<file path="src/rtl/seq_detector.sv">
// Assembles SEQ_LEN button presses into an entry, compares it with SEQ_PATTERN and
// reports match/mismatch/timeout pulses plus a timed LED result window.
module seq_detector #(
  parameter int                  SEQ_LEN     = 4,
  parameter logic [SEQ_LEN-1:0]  SEQ_PATTERN = 4'b1011,
  parameter int                  TOUT_TICKS  = 8,
  parameter int                  SHOW_TICKS  = 4,
  parameter int                  CNT_WIDTH   = 4,
  localparam int                 BIT_W       = $clog2(SEQ_LEN + 1)
) (
  input  logic                 CLK,
  input  logic                 RST,
  input  logic                 CE,
  input  logic                 BTN0_CE,
  input  logic                 BTN1_CE,
  output logic                 DET,
  output logic                 ERR,
  output logic                 TOUT,
  output logic                 MATCH_LED,
  output logic                 FAIL_LED,
  output logic                 BUSY,
  output logic [BIT_W-1:0]     BIT_CNT,
  output logic [CNT_WIDTH-1:0] MATCH_CNT,
  output logic [1:0]           STATE
);

  localparam int TICK_MAX = (TOUT_TICKS > SHOW_TICKS) ? TOUT_TICKS : SHOW_TICKS;
  localparam int TICK_W   = (TICK_MAX > 1) ? $clog2(TICK_MAX) : 1;

  typedef enum logic [1:0] {
    S_IDLE    = 2'd0,
    S_COLLECT = 2'd1,
    S_SHOW    = 2'd2
  } state_t;

  state_t               state, state_n;
  logic [SEQ_LEN-2:0]   shift_q, shift_n;
  logic [BIT_W-1:0]     bit_q, bit_n;
  logic [TICK_W-1:0]    tick_q, tick_n;
  logic [CNT_WIDTH-1:0] mcnt_q, mcnt_n;
  logic                 det_n, err_n, tout_n, mled_n, fled_n;
  logic                 valid, bit_in;
  logic [SEQ_LEN-1:0]   word;

  // Simultaneous presses of both buttons carry no information and are dropped.
  assign valid  = BTN0_CE ^ BTN1_CE;
  assign bit_in = BTN1_CE;
  assign word   = {shift_q, bit_in};

  always_ff @(posedge CLK) begin
    if (RST) begin
      state     <= S_IDLE;
      shift_q   <= '0;
      bit_q     <= '0;
      tick_q    <= '0;
      mcnt_q    <= '0;
      DET       <= 1'b0;
      ERR       <= 1'b0;
      TOUT      <= 1'b0;
      MATCH_LED <= 1'b0;
      FAIL_LED  <= 1'b0;
    end else begin
      state     <= state_n;
      shift_q   <= shift_n;
      bit_q     <= bit_n;
      tick_q    <= tick_n;
      mcnt_q    <= mcnt_n;
      DET       <= det_n;
      ERR       <= err_n;
      TOUT      <= tout_n;
      MATCH_LED <= mled_n;
      FAIL_LED  <= fled_n;
    end
  end

  always_comb begin
    state_n = state;
    shift_n = shift_q;
    bit_n   = bit_q;
    tick_n  = tick_q;
    mcnt_n  = mcnt_q;
    det_n   = 1'b0;
    err_n   = 1'b0;
    tout_n  = 1'b0;
    mled_n  = MATCH_LED;
    fled_n  = FAIL_LED;
    case (state)
      S_IDLE: begin
        tick_n = '0;
        if (valid) begin
          shift_n    = '0;
          shift_n[0] = bit_in;
          bit_n      = BIT_W'(1);
          state_n    = S_COLLECT;
        end
      end
      S_COLLECT: begin
        // A press on the same cycle as the final timeout tick keeps the entry alive.
        if (valid) begin
          tick_n = '0;
          if (bit_q == BIT_W'(SEQ_LEN - 1)) begin
            state_n = S_SHOW;
            shift_n = '0;
            bit_n   = '0;
            if (word == SEQ_PATTERN) begin
              det_n  = 1'b1;
              mled_n = 1'b1;
              fled_n = 1'b0;
              if (mcnt_q != '1) mcnt_n = mcnt_q + CNT_WIDTH'(1);
            end else begin
              err_n  = 1'b1;
              mled_n = 1'b0;
              fled_n = 1'b1;
            end
          end else begin
            shift_n = word[SEQ_LEN-2:0];
            bit_n   = bit_q + BIT_W'(1);
          end
        end else if (CE) begin
          if (tick_q == TICK_W'(TOUT_TICKS - 1)) begin
            state_n = S_IDLE;
            tout_n  = 1'b1;
            shift_n = '0;
            bit_n   = '0;
            tick_n  = '0;
          end else begin
            tick_n = tick_q + TICK_W'(1);
          end
        end
      end
      S_SHOW: begin
        if (CE) begin
          if (tick_q == TICK_W'(SHOW_TICKS - 1)) begin
            state_n = S_IDLE;
            mled_n  = 1'b0;
            fled_n  = 1'b0;
            tick_n  = '0;
          end else begin
            tick_n = tick_q + TICK_W'(1);
          end
        end
      end
      default: begin
        state_n = S_IDLE;
        tick_n  = '0;
      end
    endcase
  end

  assign BUSY      = (state != S_IDLE);
  assign BIT_CNT   = bit_q;
  assign MATCH_CNT = mcnt_q;
  assign STATE     = state;

endmodule

</file>
<file path="config.mk">
export PLATFORM = asap7
export DESIGN_NAME = seq_detector
export DESIGN_NICKNAME = d
export VERILOG_FILES = /design/src/rtl/seq_detector.sv
export SDC_FILE = /design/constraint.sdc
export NUM_CORES = 1
export LEC_CHECK = 0
export BUFFER_PORTS_ARGS = -buffer_cell BUFx2_ASAP7_75t_R
export CAP_MARGIN = 20
export CORE_UTILIZATION = 56
export CORNER = TC
export DETAILED_ROUTE_END_ITERATION = 6
export PLACE_DENSITY = 0.92
export SYNTH_ARGS = -nofsm -noshare
export SYNTH_HDL_FRONTEND = slang
export SYNTH_SLANG_ARGS = --single-unit
</file>
<file path="constraint.sdc">
# times in ps, capacitances in fF
create_clock -name CLK -period 300 [get_ports CLK]
set_input_delay 45 -clock CLK [delete_from_list [all_inputs] [get_ports CLK]]
set_output_delay 45 -clock CLK [all_outputs]
set_load 2 [all_outputs]
</file>
# After elaboration in Yosys (flattened, before gate mapping)
# Cells that the tools add are included.
# Widths: inputs -> output; s select.
word_totals:
  register_bits: 20
  inputBits: 5
  elab_cells: 79
classes:
  add_sub_neg: 3
  n_eq_ne: 15
  muxes: 35
  n_bitwise: 5
  reduce_logical: 11
ops:
  columns: ["cell", "n"]
  rows:
  - ["$mux 3", 13]
  - ["$pmux 3 s2", 3]
  - ["$mux 2", 7]
  - ["$ne 2x2->1 const B", 5]
  - ["$reduce_and 5->1", 2]
  - ["$mux 1", 9]
  - ["$ne 3x3->1 const B", 3]
  - ["$reduce_or 4->1", 2]
  - ["$add 3x1->3 const B", 2]
  - ["$eq 3x2->1 const B", 2]
  - ["$pmux 2 s3", 1]
  - ["$reduce_and 6->1", 1]
  - ["$reduce_bool 2->1", 3]
  - ["$add 4x1->4 const B", 1]
  - ["$eq 4x4->1 const B", 1]
  - ["$ne 4x4->1 const B", 1]
  - ["$not 1->1", 4]
  - ["$pmux 1 s2", 2]
  - ["$reduce_and 4->1", 1]
  - ["$eq 3x3->1 const B", 1]
  - ["$eq 2x1->1 const B", 1]
  - ["$eq 2x2->1 const B", 1]
  - ["$logic_not 2->1", 1]
  - ["$reduce_and 2->1", 1]
  - ["$xor 1x1->1", 1]

# Longest topological paths before layout
# Gate-level depths: netlist of run 1.
depth:
  word_depth: 5
  depth_mapped: 5
  mapped_depth_nobuf: 4

# Worst setup path after synthesis of run 1
# OpenSTA, ideal clock, no wires.
synth_path:
  path_type: "register to register"
  startpoint: "reg bit_q[0] (netlist: BIT_CNT[0])"
  endpoint: "reg mcnt_q[3] (netlist: MATCH_CNT[3])"
  arrival_ps: 206.0
  slack_ps: 75.7
  path_stages_with_launch: 5
  path_buffers: 0
  synth_period_minus_slack_ps: 224.3
  path_cell_list: "DFFHQNx1 NOR2x1 AND5x2 AND5x1 OA21x2"
synth_between:
  elab_chain_cells: 2
synth_rtl:
  columns: ["item", "line_no", "source"]
  rows:
  - ["start: declaration", "38", "logic [BIT_W-1:0] bit_q, bit_n;"]
  - ["start signal: assignment", "65", "bit_q <= bit_n;"]
  - ["$eq 3x2->1", "101", "if (bit_q == BIT_W'(SEQ_LEN - 1)) begin"]
  - ["$reduce_and 5->1 (no source line)", null, null]
  - ["end signal: assignment", "67", "mcnt_q <= mcnt_n;"]
  - ["end: declaration", "40", "logic [CNT_WIDTH-1:0] mcnt_q, mcnt_n;"]
# No other way between the ends.
# A chain may end at the register's enable or synchronous reset.

# Worst setup path in the final report of run 1
layout_path:
  startpoint: "reg state[0] (netlist: STATE[0])"
  endpoint: "reg mcnt_q[3] (netlist: MATCH_CNT[3])"
layout_between:
  elab_chain_cells: 2
layout_rtl:
  columns: ["item", "line_no", "source"]
  rows:
  - ["start: declaration", "36", "state_t state, state_n;"]
  - ["start signal: assignment", "63", "state <= state_n;"]
  - ["$eq 2x1->1", "87", "case (state)"]
  - ["$reduce_and 5->1 (no source line)", null, null]
# No other way between the ends.

==> results of run 1 <==
synthesized netlist by cell type:
master    count
AND2x2        3
AND3x1        6
AND4x1        3
AND4x2        1
AND5x1        4
AND5x2        1
AO21x1        6
AO31x2        1
AO32x1        1
AOI211x1      1
AOI21x1       5
AOI221x1      1
BUFx2         5
BUFx3         1
DFFHQNx1     20
INVx1        21
INVx2         2
NAND2x1       5
NOR2x1        5
NOR3x1        1
OA211x2       9
OA21x2        3
OAI21x1       2
OR2x2         3
OR3x1         6
OR3x2         1
OR4x1         1
OR4x2         2
OR5x1         3
XNOR2x1       1
XNOR2x2       1
XOR2x2        1
registers in the layout, indices dropped and copies added, names as in the netlist:
name,flops
BIT_CNT,3
DET,1
ERR,1
FAIL_LED,1
MATCH_CNT,4
MATCH_LED,1
STATE,2
TOUT,1
shift_q,3
tick_q,3
final cells by class:
cell class                      instances  share of cell area [%]
Clock buffer                            4                    1.83
Inverter                               23                    5.66
Multi-Input combinational cell         77                    46.5
Sequential cell                        20                    31.9
Tap cell                               38                    6.06
Timing Repair Buffer                   20                    8.05
per-layer routing:
metal | global-route usage [%] | wire, um | vias to the layer above
M7 | 0 | 0 | -
M6 | 0 | 0 | 0
M5 | 2.24 | 6 | 0
M4 | 2.19 | 27 | 8
M3 | 15.2 | 147 | 74
M2 | 16.0 | 109 | 660
M1 | - | - | 478
placed cells by master (no fill, tap or decap), types with 4 or more instances in the layout:
cell type / instances
NOR2x1: 5
OR3x1: 6
AND5x1: 4
BUFx2: 22
INVx1: 21
AND3x1: 6
AOI21x1: 5
DFFHQNx1: 20
AO21x1: 6
OA211x2: 9
NAND2x1: 5
kinds of logic after synthesis:
group / after synthesis / synth area share [%]
AOI/OAI and AO/OA: 29 / 21.7
buffers and inverters: 29 / 9.40
and+or+nand+nor: 45 / 28.9
xor gates and xnor gates: 3 / 3.13
DFF: 20 / 36.9
path summary, 6_finish.rpt:
check             slack (ps)                         to  cells past startpoint                       from
setup / recovery          53  MATCH_CNT[3]$_SDFFE_PP0P_                      4      STATE[0]$_SDFFE_PP0P_
hold reg to reg           63  MATCH_CNT[2]$_SDFFE_PP0P_                      1  MATCH_CNT[2]$_SDFFE_PP0P_
hold / removal            25    shift_q[1]$_SDFFE_PP0P_                      2                        RST
setup reg to reg          53  MATCH_CNT[3]$_SDFFE_PP0P_                      4      STATE[0]$_SDFFE_PP0P_
metrics by stage:
| stage | worst slack, ps | instances | util [%] |
|---|---|---|---|
| 6_report | 52.6 | 182 | 68.0 |
| 5_1_grt | 47.1 | 182 | 68.0 |
| 4_1_cts | 56.0 | 182 | 68.0 |
| 3_5_place_dp | 50.1 | 178 | 66.8 |
| 3_3_place_gp | 52.7 | 178 | 66.8 |
| 2_1_floorplan | 75.7 | 126 | - |
worst reg2reg max path, delay by kind of cell, from the launching register on:
family                 cells  stage delay (ps)
buffers and inverters      1               33
AOI/OAI and AO/OA          1               22
and+or+nand+nor            2               93
DFF                        1               90
power by group through the flow:
stage	clock network [mW]	registers [mW]	logic (mW)
5_1_grt	0.0439	0.0840	0.0266
3_3_place_gp	0	0.0874	0.0250
3_5_place_dp	0	0.0874	0.0253
6_report	0.0412	0.0839	0.0254
2_1_floorplan	0	0.0862	0.0216
4_1_cts	0.0413	0.0839	0.0254
==> results by group, run 1 <==
Run status
  – Outcome: finished clean

GRT
  – Largest net degree at the start of global routing: 15
  – Vias in the first global route: 1173
  – Total GRT Usage: ~7.3%
  – Total congestion overflow: 0
  – First-pass GRT wire length: 501 um

CTS
  – Setup bufs post-CTS: 0
  – Post_cts resized: 0
  – Clock root cell: BUFx2
  – Number of buffers created by CTS: 3
  – Post-CTS Hold Fix Bufs: 0
  – TritonCTS clock tree: done
  – Clock-pin slew of the registers on the worst-case setup and hold paths: 35 ps
  – Clock latency on the worst-skew pair: 47 ps
  – Clk sink count: 20
  – # H-tree levels: 1
  – Worst-case clock buffer depth: 2

Floorplanning
  – Die Ht: 7.31 um
  – Ports: 20
  – Initial Util: just under 60%
  – Core Area: 26.9 um2
  – Chip width: 7.31 um
  – Std cell rows: 19
  – DIE AREA: 53.5 um2

STA
  – Tcrit/Tclk final: 82.5%
  – Relative slew slack: 73.0%
  – Hold_ws: 24.9 ps
  – Fin Setup TNS: 0 ps
  – Worst Skew: 3.69 ps
  – Final Hold Fails: 0
  – Unrepaired setup endpoints after global routing: no
  – Worst Tran Pin Value: 86.4 ps
  – Period minus WS final: around 250 ps
  – Max-slew violations: 0
  – Final setup vio count: 0
  – Fmax: 4040 MHz

Power and ir drop
  – Combinational Power Share: 16.9%
  – Flop pwr share: between 50% and 60%
  – Clock power share: 27.4%
  – Pwr Density: about 8000 mW/mm2
  – Leak Pwr: 15.5 nW
  – Internal power: 0.109 mW
  – Switching power: 0.0415 mW
  – IR drop worst, VDD: between 4000 and 5000 uV
  – Tot Pwr: 0.151 mW
  – Net Sw Frac: 27.6%

Route
  – DRT Wirelength: ~290 um
  – Starting DRT DRC Count: 1
  – Total number of vias: 1220
  – DRC: 0
  – Pre-antenna DRT Iters: 2
  – Vias per cell: 6.70
  – DR WL/cell: 1.59 um
  – Post-route ant nets: 0

Worst setup path
  – CP Data Arrival Time: 284 ps
  – Slowest stage cell, crit path: DFFHQNx1
  – Critical path capture point type: flip-flop
  – Critical path, cell by cell: INVx2, AND5x2, AND5x1, OA21x2
  – Worst path required time: roughly 340 ps
  – Critical Path Start Type: flip-flop
  – CP Class: flip-flop to flip-flop
  – Largest delay share family, worst path: simple AND/OR/NAND/NOR gates
  – Largest fanout on the critical path: 10
  – Worst path bufs/invs: 1
  – Crit-path max cell delay: 90 ps

Yosys
  – Yosys Warn Count: 1
  – Sequential cell area fraction in the yosys report: 36.9%
  – Cell area after synthesis: 15.8 um2
  – Unique masters post-synth: 32
  – Register bit total from synthesis: 20
  – Ranking of synthesized cells by area: DFFHQNx1 (37%), OA211x2 (6.6%), INVx1 (5.8%)
  – Yosys top cell area share: 36.9%
  – Avg Synthesized Cell Area: 0.126 um2
  – Syn_nets: 131
  – Area leader, netlist: DFFHQNx1
  – Post-Synthesis Cells: 126

Cells and area
  – Fill count: approximately 130
  – FF+latch area: 5.83 um2
  – Area used by multi-input combinational logic: between 8 and 9 um2
  – Synth-to-Final Area Change: 15.6%
  – Nets: 150
  – Post-Layout Inst Area: 18.3 um2
  – ANT cells: 0
  – Share of layout cells above drive strength 1: 36.1%

Placement
  – Final Wtd Congestion: 0.500
  – Placed Area: 17.9 um2
  – DPL Wire Length: around 220 um
  – PortBufs: 19

Job
  – MaxCap Viol Count: 0

Worst hold path
  – Hold WC Path Type: input pin to flip-flop
No activity file was read; power rests on OpenSTA's default activity.
==> inputs of run 2 (changes only) <==
==> constraint.sdc (replaced) <==
# times in ps, capacitances in fF
create_clock -name CLK -period 250 [get_ports CLK]
set_input_delay 37.5 -clock CLK [delete_from_list [all_inputs] [get_ports CLK]]
set_output_delay 37.5 -clock CLK [all_outputs]
set_load 2 [all_outputs]
==> results by group, run 2 (same netlist as run 1, synthesis figures left out) <==
Cells and area
  – Commonest non-fill, non-tap cells in the layout: BUFx2 (22), INVx1 (21), DFFHQNx1 (20), OA211x2 (9), BUFx3 (9)
  – Post-Layout Inst Area: 18.9 um2 (+3.6%)
  – Core Util, Final: 70.5% (+2.4 points)
  – Share of layout cells above drive strength 1: 39.5% (+3.4 points)
  – Synth-to-Final Area Change: 19.7%
  – Commonest non-fill, non-tap cell in the layout: BUFx2
  – ANT cells: 0 (unchanged)
  – Nets: 158 (+5.3%)
  – Max reg flops: 4 (unchanged)
  – Final Non-Filler Cells: 190 (+4.4%)

STA
  – Tcrit/Tclk final: 95.9%
  – Final Hold Fails: 0 (unchanged)
  – Worst setup margin: 10.2 ps (-42.4 ps)
  – Relative slew slack: 76.7% (+3.7 points)
  – Worst Skew: 4.97 ps (+1.28 ps)
  – Max-slew violations: 0 (unchanged)
  – Worst Tran Pin Value: 74.7 ps (-11.7 ps)
  – Fmax: ~4200 MHz
  – Hold_ws: 24.0 ps (-0.818 ps)
  – Final setup vio count: 0 (unchanged)
  – Unrepaired setup endpoints after global routing: no
  – Fin Setup TNS: 0 ps (unchanged)
  – Period minus WS final: around 240 ps

GRT
  – Vias in the first global route: 1198 (+2.1%)
  – First-pass GRT wire length: 518 um (+3.4%)
  – Total GRT Usage: 7.70% (+0.37 points)
  – Total congestion overflow: 0 (unchanged)
  – Largest net degree at the start of global routing: 13 (-2)

CTS
  – Post_cts resized: 0 (unchanged)
  – Clock root cell: BUFx2
  – Number of buffers created by CTS: 3 (unchanged)
  – Worst-case clock buffer depth: 2 (unchanged)
  – Clock-pin slew of the registers on the worst-case setup and hold paths: 37 ps (+2 ps)
  – # H-tree levels: 1 (unchanged)
  – Setup bufs post-CTS: 0 (unchanged)
  – Clock latency on the worst-skew pair: 48 ps (+2 ps)
  – Post-CTS Hold Fix Bufs: 0 (unchanged)
  – TritonCTS clock tree: done
  – Clk sink count: 20 (unchanged)

Worst hold path
  – Sink of the worst hold path: MATCH_LED$_SDFFE_PP0P_
  – Worst min-delay path startpoint: RST
  – Hold WC Path Type: input pin to flip-flop
  – Min-Delay Path Depth: 3 (+1)

Job
  – MaxCap Viol Count: 0 (unchanged)

Floorplanning
  – Chip width: 7.31 um (unchanged)
  – Initial Util: 58.9% (unchanged)
  – Core Area: 26.9 um2 (unchanged)
  – Ports: 20 (unchanged)
  – Std cell rows: 19 (unchanged)
  – Die Ht: 7.31 um (unchanged)
  – DIE AREA: 53.5 um2 (unchanged)

Route
  – DRT Wirelength: 306 um (+5.5%)
  – Starting DRT DRC Count: 32 (+31)
  – WL M2: 112 um (+2.8%)
  – DRC: 0 (unchanged)
  – Pre-antenna DRT Iters: 2 (unchanged)
  – M3 routed WL: 153 um (+4.1%)
  – M4 WL post-DR: 34 um (+26%)
  – Total number of vias: 1257 (+3.0%)
  – Post-route ant nets: 0 (unchanged)
  – DR WL/cell: 1.61 um (+1.1%)
  – Vias per cell: 6.62 (-1.3%)

Power and ir drop
  – Clock power share: 24.8% (-2.6 points)
  – Net Sw Frac: 28.8% (+1.2 points)
  – IR drop worst, VDD: 4650 uV (+12%)
  – Leak Pwr: 16.6 nW (+7.5%)
  – Switching power: 0.0518 mW (+25%)
  – Flop pwr share: 56.0% (+0.3 points)
  – Internal power: 0.128 mW (+18%)
  – Tot Pwr: 0.180 mW (+19%)
  – Combinational Power Share: 19.2% (+2.3 points)
  – Pwr Density: 9500 mW/mm2 (+15%)

Worst setup path
  – Crit-path max cell delay: 83 ps (-6 ps)
  – Reg-to-reg setup timing slack: 23 ps (-30 ps)
  – Worst path depth: 3 (-1)
  – CP Data Arrival Time: 202 ps (-81 ps)
  – Worst path bufs/invs: 2 (+1)
  – Worst r2r src: STATE[0]$_SDFFE_PP0P_
  – RR Endpoint: MATCH_CNT[1]$_SDFFE_PP0P_
  – Critical path capture point type: output pin
  – Reg2Reg Depth: 3 (-1)
  – Critical path, cell by cell: BUFx3, NAND2x1, BUFx2
  – Critical Path Start Type: flip-flop
  – Largest delay share family, worst path: flip-flops
  – Slowest stage cell, crit path: DFFHQNx1
  – CP Class: flip-flop to output pin
  – Worst path required time: 213 ps (-124 ps)
  – Largest fanout on the critical path: 7 (-3)

Placement
  – DPL Wire Length: 235 um (+5.1%)
  – Final Wtd Congestion: 0.504 (+0.76%)
  – Dpl ws: 14.7 ps (-35.4 ps)
  – Placed Area: 18.6 um2 (+3.9%)
  – Placed insts: 186 (+4.5%)
  – PortBufs: 19 (unchanged)

Run status
  – Outcome: finished clean
run 2: cell count changes in the layout (fill, tap and decap cells not counted), sizes merged:
cell / delta
INV: +1
BUF: +7
run 2: how the worst max path moves through the flow:
stage                                       start                   endpoint  slack (ps)
after global placement                    BTN1_CE  MATCH_CNT[3]$_SDFFE_PP0P_          19
after detailed placement                  BTN1_CE  MATCH_CNT[3]$_SDFFE_PP0P_          15
after global routing        STATE[0]$_SDFFE_PP0P_                       BUSY           2
after floorplan           BIT_CNT[0]$_SDFFE_PP0P_  MATCH_CNT[3]$_SDFFE_PP0P_          26
final                       STATE[0]$_SDFFE_PP0P_                       BUSY          10
after CTS                   STATE[0]$_SDFFE_PP0P_                       BUSY          10
run 2: cell type report:
| type | instances | area (um2) |
|---|---|---|
| clock inverter | 1 | 0.0729 |
| timing repair buffer | 28 | 2.17 |
| sequential | 20 | 5.83 |
| tap | 38 | 1.11 |
| clock buffer | 3 | 0.219 |
| inverter | 23 | 1.04 |
| multi-input combinational | 77 | 8.50 |
| fill | 141 | 7.93 |
run 2: power by group through the flow:
stage,Combinational (mW),Sequential (mW),Clock (mW)
floorplan,0.0259,0.103,0
global placement,0.0336,0.105,0
detailed placement,0.0340,0.105,0
CTS,0.0343,0.101,0.0447
global route,0.0357,0.101,0.0478
finish,0.0345,0.101,0.0446
run 2: layer usage:
layer / GRT usage [%] / vias to the layer above / part of all wire (%)
M5: 2.66 / 0 / 1.6
M2: 16.3 / 667 / 37
M7: 0 / - / 0
M6: 0 / 0 / 0
M4: 2.68 / 10 / 11
M1: - / 494 / -
M3: 15.9 / 86 / 50
run 2: worst min-delay path: stages:
cell and delay (ps):
BUFx2 15, BUFx3 26, AOI21x1 11
==> inputs of run 3 (changes only) <==
==> constraint.sdc (replaced) <==
# times in ps, capacitances in fF
create_clock -name CLK -period 253 [get_ports CLK]
set_input_delay 37.95 -clock CLK [delete_from_list [all_inputs] [get_ports CLK]]
set_output_delay 37.95 -clock CLK [all_outputs]
set_load 2 [all_outputs]
==> results by group, run 3 (same netlist as run 1, synthesis figures left out) <==
Worst setup path
  – CP Class: flip-flop to output pin
  – Worst path required time: 215 ps (+3 ps)
  – Slowest stage cell, crit path: DFFHQNx1
  – Setup crit start: STATE[0]$_SDFFE_PP0P_
  – CP Data Arrival Time: 196 ps (-6 ps)
  – Critical Path Start Type: flip-flop
  – Critical path capture point type: output pin
  – Worst path bufs/invs: 3 (+1)
  – Crit-path max cell delay: 83 ps (about the same)
  – Critical path, cell by cell: INVx2, BUFx3, BUFx2
  – Largest delay share family, worst path: flip-flops
  – Worst r2r src: STATE[0]$_SDFFE_PP0P_
  – Largest fanout on the critical path: 6 (-1)

Cells and area
  – Synth-to-Final Area Change: 20.0%
  – ANT cells: 0 (unchanged)
  – Nets: 158 (unchanged)
  – Commonest non-fill, non-tap cell in the layout: BUFx2
  – Share of layout cells above drive strength 1: 39.5% (unchanged)
  – Post-Layout Inst Area: 19.0 um2 (+0.23%)
  – Final Non-Filler Cells: 190 (unchanged)
  – Max reg flops: 4 (unchanged)
  – Commonest non-fill, non-tap cells in the layout: BUFx2 (22), INVx1 (21), DFFHQNx1 (20), OA211x2 (9), BUFx3 (9)

Power and ir drop
  – Combinational Power Share: 18.6% (-0.6 points)
  – Tot Pwr: 0.182 mW (+1.2%)
  – Clock power share: 26.8% (+2.0 points)
  – Switching power: 0.0500 mW (-3.6%)
  – Leak Pwr: 16.7 nW (+0.36%)
  – Flop pwr share: 54.6% (-1.4 points)
  – Net Sw Frac: 27.4% (-1.4 points)
  – Pwr Density: 9590 mW/mm2 (+0.96%)
  – Internal power: 0.132 mW (+3.1%)
  – IR drop worst, VDD: 4800 uV (+3.3%)

Route
  – M3 routed WL: 152 um (-0.65%)
  – Starting DRT DRC Count: 9 (-72%)
  – DRC: 0 (unchanged)
  – Total number of vias: 1253 (-0.32%)
  – Post-route ant nets: 0 (unchanged)
  – M4 WL post-DR: 37 um (+8.8%)
  – DRT Wirelength: 310 um (+1.3%)
  – Pre-antenna DRT Iters: 2 (unchanged)
  – DR WL/cell: 1.63 um (+1.3%)
  – WL M2: 113 um (+0.89%)
  – Vias per cell: 6.59 (-0.32%)

Floorplanning
  – DIE AREA: 53.5 um2 (unchanged)
  – Std cell rows: 19 (unchanged)
  – Initial Util: 58.9% (unchanged)
  – Core Area: 26.9 um2 (unchanged)
  – Die Ht: 7.31 um (unchanged)
  – Chip width: 7.31 um (unchanged)
  – Ports: 20 (unchanged)

STA
  – Fin Setup TNS: 0 ps (unchanged)
  – Worst Tran Pin Value: 69.8 ps (-4.89 ps)
  – Period minus WS final: 234 ps
  – Final Hold Fails: 0 (unchanged)
  – Relative slew slack: 78.2% (+1.5 points)
  – Max-slew violations: 0 (unchanged)
  – Fmax: 4270 MHz
  – Worst Skew: 3.65 ps (-1.32 ps)
  – Unrepaired setup endpoints after global routing: no
  – Tcrit/Tclk final: just over 90%
  – Final setup vio count: 0 (unchanged)

CTS
  – Setup bufs post-CTS: 0 (unchanged)
  – Number of buffers created by CTS: 3 (unchanged)
  – Post-CTS Hold Fix Bufs: 0 (unchanged)
  – Clock root cell: BUFx2
  – # H-tree levels: 1 (unchanged)
  – Clock latency on the worst-skew pair: 47 ps (about the same)
  – Clock-pin slew of the registers on the worst-case setup and hold paths: 35 ps (-3 ps)
  – Worst-case clock buffer depth: 2 (unchanged)
  – Post_cts resized: 0 (unchanged)
  – Clk sink count: 20 (unchanged)
  – TritonCTS clock tree: done

GRT
  – Largest net degree at the start of global routing: 12 (-1)
  – Total congestion overflow: 0 (unchanged)
  – First-pass GRT wire length: 524 um (+1.2%)
  – Total GRT Usage: 7.73% (+0.029 points)
  – Vias in the first global route: 1202 (+0.33%)

Placement
  – PortBufs: 19 (unchanged)
  – DPL Wire Length: 237 um (+0.51%)
  – Final Wtd Congestion: 0.487 (-3.3%)
  – Placed insts: 186 (unchanged)
  – Placed Area: 18.6 um2 (unchanged)

Worst hold path
  – Hold WC Path Type: input pin to flip-flop
  – Worst min-delay path startpoint: RST

Run status
  – Outcome: finished clean

Job
  – MaxCap Viol Count: 0 (unchanged)
## run 3: cell types whose count changed in the layout (fill, tap and decap cells not counted)
cell,previous run,this run
INVx3,1,0
BUFx4f,0,1
## run 3: final timing paths
path	depth (start not counted)	slack, ps	endpoint
worst max-delay path	3	19	STATE[0]
worst min-delay path	3	25	MATCH_LED$_SDFFE_PP0P_
worst min register to register	1	63	MATCH_CNT[2]$_SDFFE_PP0P_
worst max register to register	3	27	MATCH_CNT[1]$_SDFFE_PP0P_
## run 3: layout make-up
class / instances / area, um2
Clock buffer: 4 / 0.335
Fill cell: 142 / 7.89
Inverter: 23 / 1.04
Multi-Input combinational cell: 77 / 8.50
Sequential cell: 20 / 5.83
Tap cell: 38 / 1.11
Timing Repair Buffer: 28 / 2.17
## run 3: worst min-delay path: stages
cell,delay (ps)
BUFx2,14
BUFx3,26
AOI21x1,11
## run 3: through the flow
stage	hold slack [ps]	setup slack (ps)	utilization (%)
CTS	25.1	18.1	70.6
finish	25.3	18.8	70.6
detailed placement	64.1	16.8	69.4
floorplan	59.6	28.7	-
global placement	61.5	20.8	69.4
global route	24.3	8.79	70.6
## run 3: metal layers
metal	GRT usage [%]	share of wire, %	vias up
M1	-	-	495
M2	16.4	36	646
M3	16.3	49	102
M4	2.36	12	10
M5	2.57	2.3	0
M6	0	0	0
M7	0	0	-
## run 3: power groups by stage
stage,clock network [mW],logic [mW],registers (mW)
after CTS,0.0491,0.0339,0.0994
after floorplan,0,0.0256,0.102
after detailed placement,0,0.0336,0.104
after global placement,0,0.0332,0.104
after global routing,0.0523,0.0353,0.0996
final,0.0487,0.0338,0.0994
